==> config.mk <==
export PLATFORM = asap7
export DESIGN_NAME = apb_reg_slave
export DESIGN_NICKNAME = d
export VERILOG_FILES = /design/src/rtl/apb_reg_slave.sv
export SDC_FILE = /design/constraint.sdc
export NUM_CORES = 1
export LEC_CHECK = 0
export BUFFER_PORTS_ARGS = -buffer_cell BUFx2_ASAP7_75t_R
export CAP_MARGIN = 20
export CORE_MARGIN = 1
export CORE_UTILIZATION = 40
export CORNER = BC
export CTS_CLUSTER_DIAMETER = 40
export DETAILED_ROUTE_END_ITERATION = 6
export PLACE_DENSITY = 0.6
export REMOVE_ABC_BUFFERS = 1
export SETUP_SLACK_MARGIN = 20.0
export SLEW_MARGIN = 10
export SYNTH_ARGS = -nofsm -noshare
export SYNTH_HDL_FRONTEND = slang
export SYNTH_SLANG_ARGS = --single-unit
==> constraint.sdc <==
# times in ps, capacitances in fF
create_clock -name pclk -period 400 [get_ports pclk]
set_input_delay 0 -clock pclk [delete_from_list [all_inputs] [get_ports pclk]]
set_output_delay 0 -clock pclk [all_outputs]
set_load 5 [all_outputs]
==> src/rtl/apb_reg_slave.sv <==
// apb_reg_slave: APB completer with a register bank, transfer counter, sticky protocol-error flag
module apb_reg_slave #(
  parameter int AWIDTH = 4,
  parameter int DWIDTH = 8
) (
  input  logic              pclk,
  input  logic              presetn,
  input  logic              psel,
  input  logic              penable,
  input  logic              pwrite,
  input  logic [AWIDTH-1:0] paddr,
  input  logic [DWIDTH-1:0] pwdata,
  output logic [DWIDTH-1:0] prdata,
  output logic [DWIDTH-1:0] ctrl_o,
  output logic              err_o
);
  localparam int N = 2 ** AWIDTH;
  typedef enum logic [1:0] {IDLE, SETUP, ACCESS} state_e;
  state_e state_q, state_d;
  logic [AWIDTH-1:0] addr_q;
  logic write_q;
  logic [DWIDTH-1:0] mem_q [N-1];
  logic [DWIDTH-1:0] cnt_q, cnt_d, prdata_q, prdata_d;
  logic err_q, err_d;
  logic setup, access, done, wr, top;
  assign setup = psel & ~penable;
  assign access = psel & penable;
  assign top = &paddr;
  assign wr = done & pwrite;
  always_comb begin
    state_d = state_q;
    err_d = err_q;
    done = 1'b0;
    case (state_q)
      IDLE: begin
        state_d = setup ? SETUP : IDLE;
        err_d = err_q | access;
      end
      SETUP:
        if (access && paddr == addr_q && pwrite == write_q) begin
          state_d = ACCESS;
          done = 1'b1;
        end else begin
          state_d = setup ? SETUP : IDLE;
          err_d = err_q | ~setup;
        end
      ACCESS: begin
        state_d = setup ? SETUP : IDLE;
        err_d = err_q | access;
      end
      default: state_d = IDLE;
    endcase
    if (wr && top) err_d = 1'b0;
    cnt_d = (wr && top) ? '0 : cnt_q + DWIDTH'(done);
    // the top address reads the counter as it stood before this transfer is counted
    prdata_d = (setup && !pwrite) ? (top ? cnt_q : mem_q[paddr]) : prdata_q;
  end
  always_ff @(posedge pclk or negedge presetn) begin
    if (!presetn) begin
      state_q <= IDLE;
      addr_q <= '0;
      write_q <= 1'b0;
      cnt_q <= '0;
      err_q <= 1'b0;
      prdata_q <= '0;
      for (int i = 0; i < N - 1; i++) mem_q[i] <= '0;
    end else begin
      state_q <= state_d;
      if (setup) begin
        addr_q <= paddr;
        write_q <= pwrite;
      end
      cnt_q <= cnt_d;
      err_q <= err_d;
      prdata_q <= prdata_d;
      if (wr && !top) mem_q[paddr] <= pwdata;
    end
  end
  assign prdata = prdata_q;
  assign ctrl_o = mem_q[0];
  assign err_o = err_q;
endmodule

; ---- After elaboration in Yosys (flattened, before gate mapping)
; Cells that the tools add are included.
[word_totals]
reg_bits = 144
input_bits = 17
out_inout_bits = 17
wordCells = 66
[classes]
n_addsub = 1
order_cmp = 2
n_eq_ne = 5
n_mux = 16
bitwise_logic = 8
n_reduce_logical = 13
[ops]
columns = cell, n
row1 = $bwmux 120, 1
row2 = $mux 8, 5
row3 = $bmux 8 s4, 1
row4 = $demux 8 s4, 1
row5 = $add 8x1->8, 1
row6 = $logic_and 1x1->1, 6
row7 = $ge 5x5->1 const B, 1
row8 = $lt 5x1->1 const B, 1
row9 = $mux 1, 5
row10 = $not 4->5, 1
row11 = $eq 4x4->1, 1
row12 = $pmux 2 s2, 1
row13 = $reduce_and 4->1, 1
row14 = $and 1x1->1, 3
row15 = $ne 3x3->1 const B, 1
row16 = $reduce_bool 3->1, 1
row17 = $eq 2x1->1 const B, 1
row18 = $eq 2x2->1 const B, 1
row19 = $logic_not 1->1, 2
row20 = $logic_not 2->1, 1
row21 = $mux 2, 1
row22 = $not 1->1, 2
row23 = $or 1x1->1, 2
row24 = $pmux 1 s2, 1
row25 = 3 further kinds, 3

; ---- Depth between registers and ports, before layout
; Gate-level depths: netlist of run 1.
[depth]
word_depth = 9
depth_mapped = 8
ltp_nobuf = 6

; ---- Worst setup path before layout of run 1
; OpenSTA, ideal clock, no wires.
[synth_timing]
path_kind = flip-flop to flip-flop
from = reg addr_q[2]
to = reg mem_q[100] in the netlist's numbering
setup_time_ps = 14.6
arrival_ps = 203.2
required_time_ps = 385.4
path_slack_ps = 182.1
path_stages_with_launch = 7
n_path_buf = 2
period_less_slack_ps = 217.9
cell_sequence = DFFASRHQNx1 -> XOR2x1 -> AND5x2 -> BUFx6f -> AND5x2 -> BUFx3 -> OA21x2
[synth_between]
elab_chain_cells = 7
[synth_lines]
columns = element, line_no
row1 = "start, declared", 20  ; logic [AWIDTH-1:0] addr_q;
row2 = "start signal, assigned", 70  ; addr_q <= paddr;
row3 = $eq 4x4->1, 40  ; if (access && paddr == addr_q && pwrite == write_q) begin
row4 = $logic_and 1x1->1 (2 in a row), 40
row5 = $mux 1, 40
row6 = $mux 1, 34  ; case (state_q)
row7 = $and 1x1->1, 29  ; assign wr = done & pwrite;
row8 = $logic_and 1x1->1, 76  ; if (wr && !top) mem_q[paddr] <= pwdata;
row9 = "end signal, assigned by index", 76
row10 = "end, declared", 22  ; logic [DWIDTH-1:0] mem_q [N-1];
; No other way between the ends.
; A chain may end at the register's enable or synchronous reset.

; ---- Final worst setup path of run 1
[layout_timing]
from = reg addr_q[2]
to = reg mem_q[11] in the netlist's numbering
; The elaborated chain is that of the path after synthesis.

==> reports/results.tsv, run 1 <==
metric	value	unit
finalMaxSlewViolations	0	
crit_type	register to register	
synth-main-ff-cell	DFFASRHQNx1	
ir_worst_vdd	0.00349	V
hold_viol	0	
min_from	psel	
end_kind	register	
dp.cells	1026	
clockRootBuffer	BUFx4	
drt_iter0_drc	211	
cap_violations	0	
rows	62	
area_delta_synth_final	15.4	%
whs	1.15	ps
worst_ep_required_time	448	ps
globalplace.congestion	0.576	
cp_max_fo	17	
status	finished, final reports clean	
fin_crit	266	ps
setup_viol	0	
dieArea	356	µm²
cts_made_buffers	17	
m3_length	1240	µm
io_buffers	33	
diodes	0	
path_cells	XOR2x1 -> AND5x2 -> NAND3x1 -> INVx3 -> NAND2x1 -> OA21x2	
tns	0	ps
path_clk_slew	12	ps
m4_length	193	µm
fin_cells	1112	
ys_ff_latch	144	
syn_area	114	µm²
synthDominantCellAreaShare	48.0	%
period_share	66.4	%
dieHeight	18.9	µm
grt_max_degree	69	
ys_warn_count	1	
hold_end	state_q[0]$_DFF_PN0_	
start_util	40.5	%
seq_area_frac_synth	48.0	%
synthCells	776	
cp_slowest_cell	DFFASRHQNx1	
ctsLongestPathBuffers	2	
m2_length	1040	µm
r2r_end	mem_q[11]$_DFFE_PN0P_	
pin_count	34	
worstSetupStartpoint	addr_q[2]$_DFFE_PN0P_	
antenna_left	0	
p_leak	0.0705	µW
track_usage	8.62	%
drc_errors	0	
clk_latency	64	ps
grt_pass1_vias	6900	
avgSynthCellArea	0.147	µm²
r2r_setup_slack	134	ps
vias	7816	
reg2regPathDepth	6	
drive_gt1_share	30.1	%
dpl_cell_area	122	µm²
layout_common_cells	DFFASRHQNx1, TIEHIx1, AO21x1, BUFx2, NOR2x1	
cts_tree	done	
core_area	281	µm²
cp_num_buf_inv	1	
stdcell_area	131	µm²
holdPathStages	5	
async_reset_ff_share	100	%
yosys.area.top_type	DFFASRHQNx1	
power_density	8780	nW/µm²
first_pass_iters	4	
cp.arrival	314	ps
startpoint_type	register	
synthDistinctLibCells	36	
cts.sinks	144	
fin_nets	993	
grt_pass1_wl	3840	µm
post-route-util	46.7	%
gr-total-overflow	0	
avgViaCountPerCell	7.03	
critPathMaxStageDelay	49	ps
die_w	18.9	µm
routedWlPerCell	2.25	µm
hpwl	1600	µm
timing.fmax	3760	MHz
rsz0062_at_grt	false	
reg2reg_from	addr_q[2]$_DFFE_PN0P_	
worstMarginPinSlew	193	ps
wl	2500	µm
maxSlewHeadroom	39.6	%
post_cts_resize_count	0	
hp-class	primary input to register	
synthTopCellsByArea	DFFASRHQNx1, AO21x1, NOR2x1, NAND2x1, AND2x2	
cts-htree-levels	4	
cp_top_family	simple AND/OR/NAND/NOR gates	
skew	4.21	ps
[tightest hold or removal path, stage by stage]
cell and delay [ps]:
BUFx2 10, BUFx2 14, BUFx2 15, AND2x2 21, OA21x2 15
[Yosys cell counts, drive strengths merged (2+ instances only)]
cell type / count
AND2: 52
AND3: 19
AND4: 8
AND5: 14
AO21: 133
AO33: 4
AOI21: 3
AOI211: 2
AOI22: 4
BUF: 56
DFFASRHQN: 144
INV: 72
NAND2: 65
NAND3: 2
NOR2: 82
OA21: 32
OA211: 37
OA22: 8
OA33: 4
OAI21: 4
OR2: 7
OR3: 5
OR4: 9
XNOR2: 2
XOR2: 5
[report_power, final]
part	internal [µW]	switching [µW]
combinational	72.5	115
sequential	437	18.3
clock	260	249
total	770	382
[timing repair]
item / CTS / global route
hold endpoints to repair: 172 / 1
setup buffers: 0 / 0
hold buffers: 54 / 1
[stage by stage]
stage / power, µW / setup WS [ps]
2_1_floorplan: 582 / 161
3_3_place_gp: 640 / 142
3_5_place_dp: 641 / 140
4_1_cts: 1160 / 136
5_1_grt: 1190 / 125
6_report: 1150 / 134
[sequential cells by signal (all words and copies together) (netlist names)]
name	flops
addr_q	4
cnt_q	8
ctrl_o	8
err_o	1
mem_q	112
prdata	8
state_q	2
write_q	1
[worst max-delay path by stage]
| stage | end | slack, ps | cells after the start |
|---|---|---|---|
| 6_report | mem_q[11]$_DFFE_PN0P_ | 134 | 6 |
| 5_1_grt | mem_q[11]$_DFFE_PN0P_ | 125 | 6 |
| 4_1_cts | mem_q[11]$_DFFE_PN0P_ | 136 | 6 |
| 3_5_place_dp | mem_q[10]$_DFFE_PN0P_ | 140 | 6 |
| 3_3_place_gp | mem_q[11]$_DFFE_PN0P_ | 142 | 6 |
| 2_1_floorplan | mem_q[10]$_DFFE_PN0P_ | 161 | 6 |
[kinds of logic after synthesis]
family	count (synthesis)	share of synthesized area (%)
xor gates and xnor gates	7	1.00
buffers and inverters	128	6.87
DFF	144	48.0
AOI/OAI and AO/OA	232	20.7
and+or+nand+nor	264	23.4
other	1	0.0384
[layer usage]
metal	GRT usage (%)	up-vias	share of wire [%]
M5	1.32	0	1.0
M1	-	2875	-
M7	0	-	0
M3	17.5	391	50
M4	2.13	31	7.7
M2	21.1	4519	42
M6	0	0	0
[cell type report]
type                       count  area (µm²)
tap                          124        3.62
clock inverter                14        1.94
timing repair buffer          94        6.95
inverter                      72        3.18
fill                        1462         150
sequential                   144        54.6
tie                          144        6.30
clock buffer                  17        3.37
multi-input combinational    503        51.3
No activity file was read; power rests on OpenSTA's default activity.
==> inputs of run 2 (changes only) <==
--- a/config.mk
+++ b/config.mk
@@ -5,6 +5,7 @@
 export SDC_FILE = /design/constraint.sdc
 export NUM_CORES = 1
 export LEC_CHECK = 0
+export ABC_AREA = 1
 export BUFFER_PORTS_ARGS = -buffer_cell BUFx2_ASAP7_75t_R
 export CAP_MARGIN = 20
 export CORE_MARGIN = 1
==> constraint.sdc (replaced) <==
# times in ps, capacitances in fF
create_clock -name pclk -period 266 [get_ports pclk]
set_input_delay 0 -clock pclk [delete_from_list [all_inputs] [get_ports pclk]]
set_output_delay 0 -clock pclk [all_outputs]
set_load 5 [all_outputs]
==> run 2 against run 1 <==
Global-route usage is 0.19 points higher; total power increased by 37%; hold slack better by 1.1 ps; sequential cell count stayed put; clock-buffer cell count up 2; non-clock buffer count is 6 higher; via count is 5.3% higher; utilization up 0.67 points; sequential power grew 12%; critical path type unchanged.
==> reports/results.tsv, run 2 <==
metric	value	unit	change
regMostFlops	mem_q		
critPathMaxStageDelay	59	ps	+10 ps
worst_ep_required_time	312	ps	-136 ps
rsz0062_at_grt	false		
yosysMostFrequentCell	OAI21x1		
yosys.area.top_type	DFFASRHQNx1		
dp.cells	1122		+9.4%
swShare	37.2	%	+4.0 points
dieHeight	19.5	µm	+3.4%
cts.sinks	144		unchanged
fin_crit	237	ps	-28.2 ps
skew	4.11	ps	-0.101 ps
hold_viol	0		unchanged
clockRootBuffer	BUFx4		
area_delta_synth_final	16.5	%	
p_leak	0.0728	µW	+3.2%
drc_errors	0		unchanged
synthCells	847		+9.1%
largest_reg_flops	112		unchanged
first_pass_iters	4		unchanged
place_ws	27.2	ps	-113 ps
synthDistinctLibCells	32		-11%
hpwl	1800	µm	+12%
m3_length	1370	µm	+11%
status	finished, final reports clean		
end_kind	register		
synthDominantCellAreaShare	44.6	%	-3.4 points
antenna_left	0		unchanged
startpoint_type	register		
routedWlPerCell	2.25	µm	about the same
grt_max_degree	53		-23%
fin_cells	1192		+7.2%
async_reset_ff_share	100	%	unchanged
cts-htree-levels	4		unchanged
m4_length	190	µm	-1.6%
worstMarginPinSlew	188	ps	-4.94 ps
synthTopCellsByArea	DFFASRHQNx1, OAI21x1, AOI22x1, INVx1, NAND2x2		
p_int	990	µW	+29%
drive_gt1_share	16.8	%	-13 points
final.setup.worst_slack	28.5	ps	-106 ps
ctsLongestPathBuffers	2		unchanged
switching_power	586	µW	+53%
power_frac_comb	15.6	%	-0.6 points
ir_worst_vdd	0.00434	V	+25%
cpMostUsedCell	NAND2x2		
dieArea	380	µm²	+6.9%
whs	2.23	ps	+1.08 ps
crit_type	register to register		
pin_count	34		unchanged
cap_violations	0		unchanged
core_area	301	µm²	+7.2%
m2_length	1090	µm	+4.5%
cts_made_buffers	17		unchanged
avgSynthCellArea	0.145	µm²	-1.3%
wl	2680	µm	+7.2%
cp_max_fo	15		-2
final_common_cell	OAI21x1		
ys_ff_latch	144		unchanged
rows	64		+3.2%
gr-total-overflow	0		unchanged
vias	8233		+5.3%
path_clk_slew	14	ps	+2 ps
power_density	11000	nW/µm²	+26%
period_share	89.3	%	+23 points
seq_area_frac_synth	44.6	%	-3.4 points
clkPwrFrac	51.9	%	+7.7 points
synth_common_cells	OAI21x1, INVx1, DFFASRHQNx1, AOI22x1, BUFx2		
fin_nets	1068		+7.6%
grt_pass1_vias	7393		+7.1%
diodes	0		unchanged
path_cells	NAND2x2 -> NAND2x2 -> NOR2x2 -> NAND3x2 -> NOR2x2 -> NAND2x2 -> BUFx6f -> OAI21x1 -> OAI21x1		
clk_latency	64	ps	about the same
ys_warn_count	1		unchanged
cp_slowest_cell	DFFASRHQNx1		
post_cts_resize_count	0		unchanged
synth-main-ff-cell	DFFASRHQNx1		
grt_pass1_wl	4170	µm	+8.7%
avgViaCountPerCell	6.91		-1.7%
start_util	40.7	%	+0.19 points
setup_viol	0		unchanged
hp-class	primary input to asynchronous set/reset pin		
globalplace.congestion	0.568		-1.5%
nFillCells	1594		+9.0%
cp.arrival	284	ps	-30 ps
timing.fmax	4210	MHz	+12%
layout_common_cells	OAI21x1, INVx1, DFFASRHQNx1, TIEHIx1, BUFx2		
finalMaxSlewViolations	0		unchanged
track_usage	8.81	%	+0.19 points
cts_tree	done		
maxSlewHeadroom	41.2	%	+1.5 points
drt_iter0_drc	205		-2.8%
io_buffers	33		unchanged
seq_power_share	32.5	%	-7.1 points
die_w	19.5	µm	+3.4%
syn_area	123	µm²	+7.7%
==> run 2: changes by cell type after synthesis, moves of 42 or more <==
cell / change
AND2x2: -42
NOR2x1: -58
OAI21x1: +240
AOI22x1: +57
NAND2x1: -48
INVx1: +98
AO21x1: -89
==> run 2: cells by family (layout without fill, tap and decap cells) <==
logic type                Yosys count  after routing  share of synthesized area (%)
DFF                               144            144                           44.6
buffers and inverters             231            305                           10.1
AOI/OAI and AO/OA                 368            368                           35.8
other                               1            144                         0.0357
and+or+nand+nor                    97             97                           8.71
xor gates and xnor gates            6              6                          0.797
==> run 2: final timing paths <==
check | start | cells past startpoint | slack [ps] | endpoint
min in group pclk | pwdata[7] | 3 | 3 | mem_q[71]$_DFFE_PN0P_
setup / recovery | addr_q[1]$_DFFE_PN0P_ | 9 | 29 | ctrl_o[2]$_DFFE_PN0P_
hold reg to reg | prdata[1]$_DFFE_PN0P_ | 1 | 43 | prdata[1]$_DFFE_PN0P_
setup reg to reg | addr_q[1]$_DFFE_PN0P_ | 9 | 29 | ctrl_o[2]$_DFFE_PN0P_
hold / removal | presetn | 6 | 2 | ctrl_o[1]$_DFFE_PN0P_
max in group asynchronous | presetn | 5 | 206 | mem_q[65]$_DFFE_PN0P_
==> run 2: worst max-delay path: cells and delay by family, from the launching register on <==
family	cells	cell delay, ps
and+or+nand+nor	6	108
DFF	1	59
buffers and inverters	1	25
AOI/OAI and AO/OA	2	18
==> run 2: cell type report <==
cell class | count | area [µm²] | area share (%)
Tap cell | 128 | 3.73 | 2.61
Inverter | 173 | 7.74 | 5.42
Timing Repair Buffer | 100 | 8.53 | 5.97
Multi-Input combinational cell | 471 | 55.5 | 38.9
Clock buffer | 19 | 3.67 | 2.57
Sequential cell | 144 | 54.6 | 38.2
Clock inverter | 13 | 2.65 | 1.86
Tie cell | 144 | 6.30 | 4.41
==> run 2: power groups by stage <==
stage / Combinational, µW / Clock [µW] / Sequential, µW
4_1_cts: 241 / 826 / 514
3_3_place_gp: 229 / 0 / 525
6_report: 246 / 817 / 513
5_1_grt: 258 / 851 / 513
3_5_place_dp: 230 / 0 / 525
2_1_floorplan: 160 / 0 / 522
==> run 2: through the flow <==
stage	TNS (ps)	power, µW	instance area (µm²)	utilization, %
after detailed placement	0	755	134	44.3
after global routing	0	1620	143	47.4
final	0	1580	143	47.4
after global placement	0	755	134	44.3
after CTS	0	1580	142	47.2
after floorplan	-7416	682	124	-
==> run 2: per-layer routing <==
layer	track usage [%]	up-vias	share of wire [%]
M7	0	-	0
M6	0	0	0
M5	1.47	0	1.1
M4	1.70	31	7.1
M3	18.0	371	51
M2	21.6	4785	41
M1	-	3046	-
==> run 2: repair_timing <==
item                                    4_1_cts  5_1_grt
hold buffers                                 31        0
setup buffers                                 0        7
endpoints found under the hold margin        88        0
endpoints found under the setup margin        0       68
==> inputs of run 3 (changes only) <==
==> constraint.sdc (replaced) <==
# times in ps, capacitances in fF
create_clock -name pclk -period 310 [get_ports pclk]
set_input_delay 0 -clock pclk [delete_from_list [all_inputs] [get_ports pclk]]
set_output_delay 0 -clock pclk [all_outputs]
set_load 5 [all_outputs]
==> run 3 against run 2 <==
Sequential cell count unchanged; register-to-register slack better by 23 ps; routed wire length up 2.8%; total power down 14%; first-iteration DRC count down 15%; setup slack better by 23 ps; largest power group unchanged.
==> reports/results.tsv, run 3 (synthesis gave the netlist of run 2 again) <==
metric	value	unit	change
dieHeight	19.5	µm	unchanged
path_clk_slew	14	ps	about the same
layout_common_cells	OAI21x1, INVx1, DFFASRHQNx1, TIEHIx1		
clkPwrFrac	52.1	%	+0.2 points
io_buffers	33		unchanged
reg2regPathDepth	9		unchanged
stdcell_area	141	µm²	-1.6%
skew	5.19	ps	+1.09 ps
track_usage	9.01	%	+0.20 points
rows	64		unchanged
p_int	860	µW	-13%
fin_nets	1051		-1.6%
finalMaxSlewViolations	0		unchanged
place_ws	59.4	ps	+32.2 ps
swShare	36.2	%	-0.96 points
grt_pass1_vias	7433		+0.54%
period_share	83.2	%	-6.0 points
wl	2760	µm	+2.8%
dp.cells	1115		-0.62%
final.setup.worst_slack	52.0	ps	+23.4 ps
cap_violations	0		unchanged
rsz0062_at_grt	false		
dpl_cell_area	133	µm²	-0.59%
worstSetupStartpoint	addr_q[1]$_DFFE_PN0P_		
die_w	19.5	µm	unchanged
startpoint_type	register		
cts_tree	done		
final_common_cell	OAI21x1		
first_pass_iters	4		unchanged
cts.sinks	144		unchanged
fin_cells	1175		-1.4%
gr-total-overflow	0		unchanged
post_cts_resize_count	0		unchanged
dieArea	380	µm²	unchanged
r2r_setup_slack	52	ps	+23 ps
grt_pass1_wl	4290	µm	+2.8%
globalplace.congestion	0.552		-2.7%
clk_latency	65	ps	about the same
worst_ep_required_time	363	ps	+50 ps
hpwl	1780	µm	-0.77%
area_delta_synth_final	14.7	%	
tns	0	ps	unchanged
power_density	9590	nW/µm²	-13%
ir_worst_vdd	0.00422	V	-2.9%
p_leak	0.0708	µW	-2.7%
crit_type	register to register		
cp_max_fo	14		-1
switching_power	488	µW	-17%
largest_reg_flops	112		unchanged
fin_crit	258	ps	+20.6 ps
power	1350	µW	-14%
regMostFlops	mem_q		
drc_errors	0		unchanged
ctsLongestPathBuffers	2		unchanged
grt_max_degree	87		+64%
start_util	40.7	%	unchanged
hp-class	primary input to register		
end_kind	register		
timing.fmax	3880	MHz	-8.0%
cts-htree-levels	4		unchanged
core_area	301	µm²	unchanged
worstMarginPinSlew	235	ps	+46.3 ps
clockRootBuffer	BUFx4		
cts_made_buffers	17		unchanged
cp.arrival	311	ps	+27 ps
drive_gt1_share	15.5	%	-1.4 points
vias	8333		+1.2%
crit_end	mem_q[18]$_DFFE_PN0P_		
routedWlPerCell	2.34	µm	+4.3%
maxSlewHeadroom	26.7	%	-14 points
holdBufCountCts	27		-13%
hold_viol	0		unchanged
status	finished, final reports clean		
avgViaCountPerCell	7.09		+2.7%
setup_viol	0		unchanged
pin_count	34		unchanged
r2r_end	mem_q[18]$_DFFE_PN0P_		
antenna_left	0		unchanged
post-cts-setup-buffers	0		unchanged
drt_iter0_drc	175		-15%
seq_power_share	32.7	%	+0.2 points
power_frac_comb	15.2	%	-0.4 points
diodes	0		unchanged
reg2reg_from	addr_q[1]$_DFFE_PN0P_		
[run 3: changes by cell type in the layout (fill, tap and decap cells not counted)]
| cell | delta |
|---|---|
| BUFx2 | -3 |
| BUFx3 | -11 |
| CKINVDCx5p33 | -2 |
| BUFx12 | +1 |
| CKINVDCx6p67 | -1 |
| BUFx6f | -3 |
| INVx3 | +2 |
[run 3: how the worst min path moves through the flow]
| stage | slack (ps) | endpoint | from | cells past startpoint |
|---|---|---|---|---|
| global route | 1 | mem_q[109]$_DFFE_PN0P_ | presetn | 7 |
| floorplan | -17 | addr_q[0]$_DFFE_PN0P_ | presetn | 0 |
| finish | 1 | mem_q[20]$_DFFE_PN0P_ | pwdata[4] | 3 |
| CTS | 1 | ctrl_o[5]$_DFFE_PN0P_ | presetn | 6 |
| global placement | 17 | ctrl_o[4]$_DFFE_PN0P_ | presetn | 2 |
| detailed placement | 17 | ctrl_o[4]$_DFFE_PN0P_ | presetn | 2 |
[run 3: worst max-delay path, cell delays in order (launching register included)]
cell	delay, ps
DFFASRHQNx1	63
NAND2x2	12
NAND2x2	12
NOR2x2	11
NAND3x2	21
NOR2x2	26
NAND2x2	41
INVx4	16
NAND2x2	25
OAI21x1	11
[run 3: per-stage QoR]
step / utilization, % / hold WS, ps
3_5_place_dp: 44.0 / 16.6
6_report: 46.6 / 1.36
4_1_cts: 46.6 / 1.28
3_3_place_gp: 44.0 / 17.3
5_1_grt: 46.6 / 1.47
2_1_floorplan: - / -16.9
[run 3: per-layer routing]
| metal | track usage (%) | wire, µm |
|---|---|---|
| M7 | 0 | 0 |
| M6 | 0 | 0 |
| M5 | 1.32 | 26 |
| M4 | 1.81 | 202 |
| M3 | 18.5 | 1420 |
| M2 | 22.2 | 1110 |
[run 3: power by group through the flow]
stage               combinational [µW]  sequential [µW]  clock (µW)
floorplan                          138              448           0
global placement                   195              450           0
detailed placement                 195              450           0
CTS                                205              440         708
global route                       215              441         730
finish                             205              440         703
[run 3: final cells by class]
type | instances | area (µm²)
repair buffers | 83 | 6.91
clock buffers | 20 | 3.91
multi-input cells | 471 | 55.5
fillers | 1574 | 161
inverters | 173 | 7.74
tie cells | 144 | 6.30
well taps | 128 | 3.73
clock inverters | 12 | 1.81
flip-flops and latches | 144 | 54.6
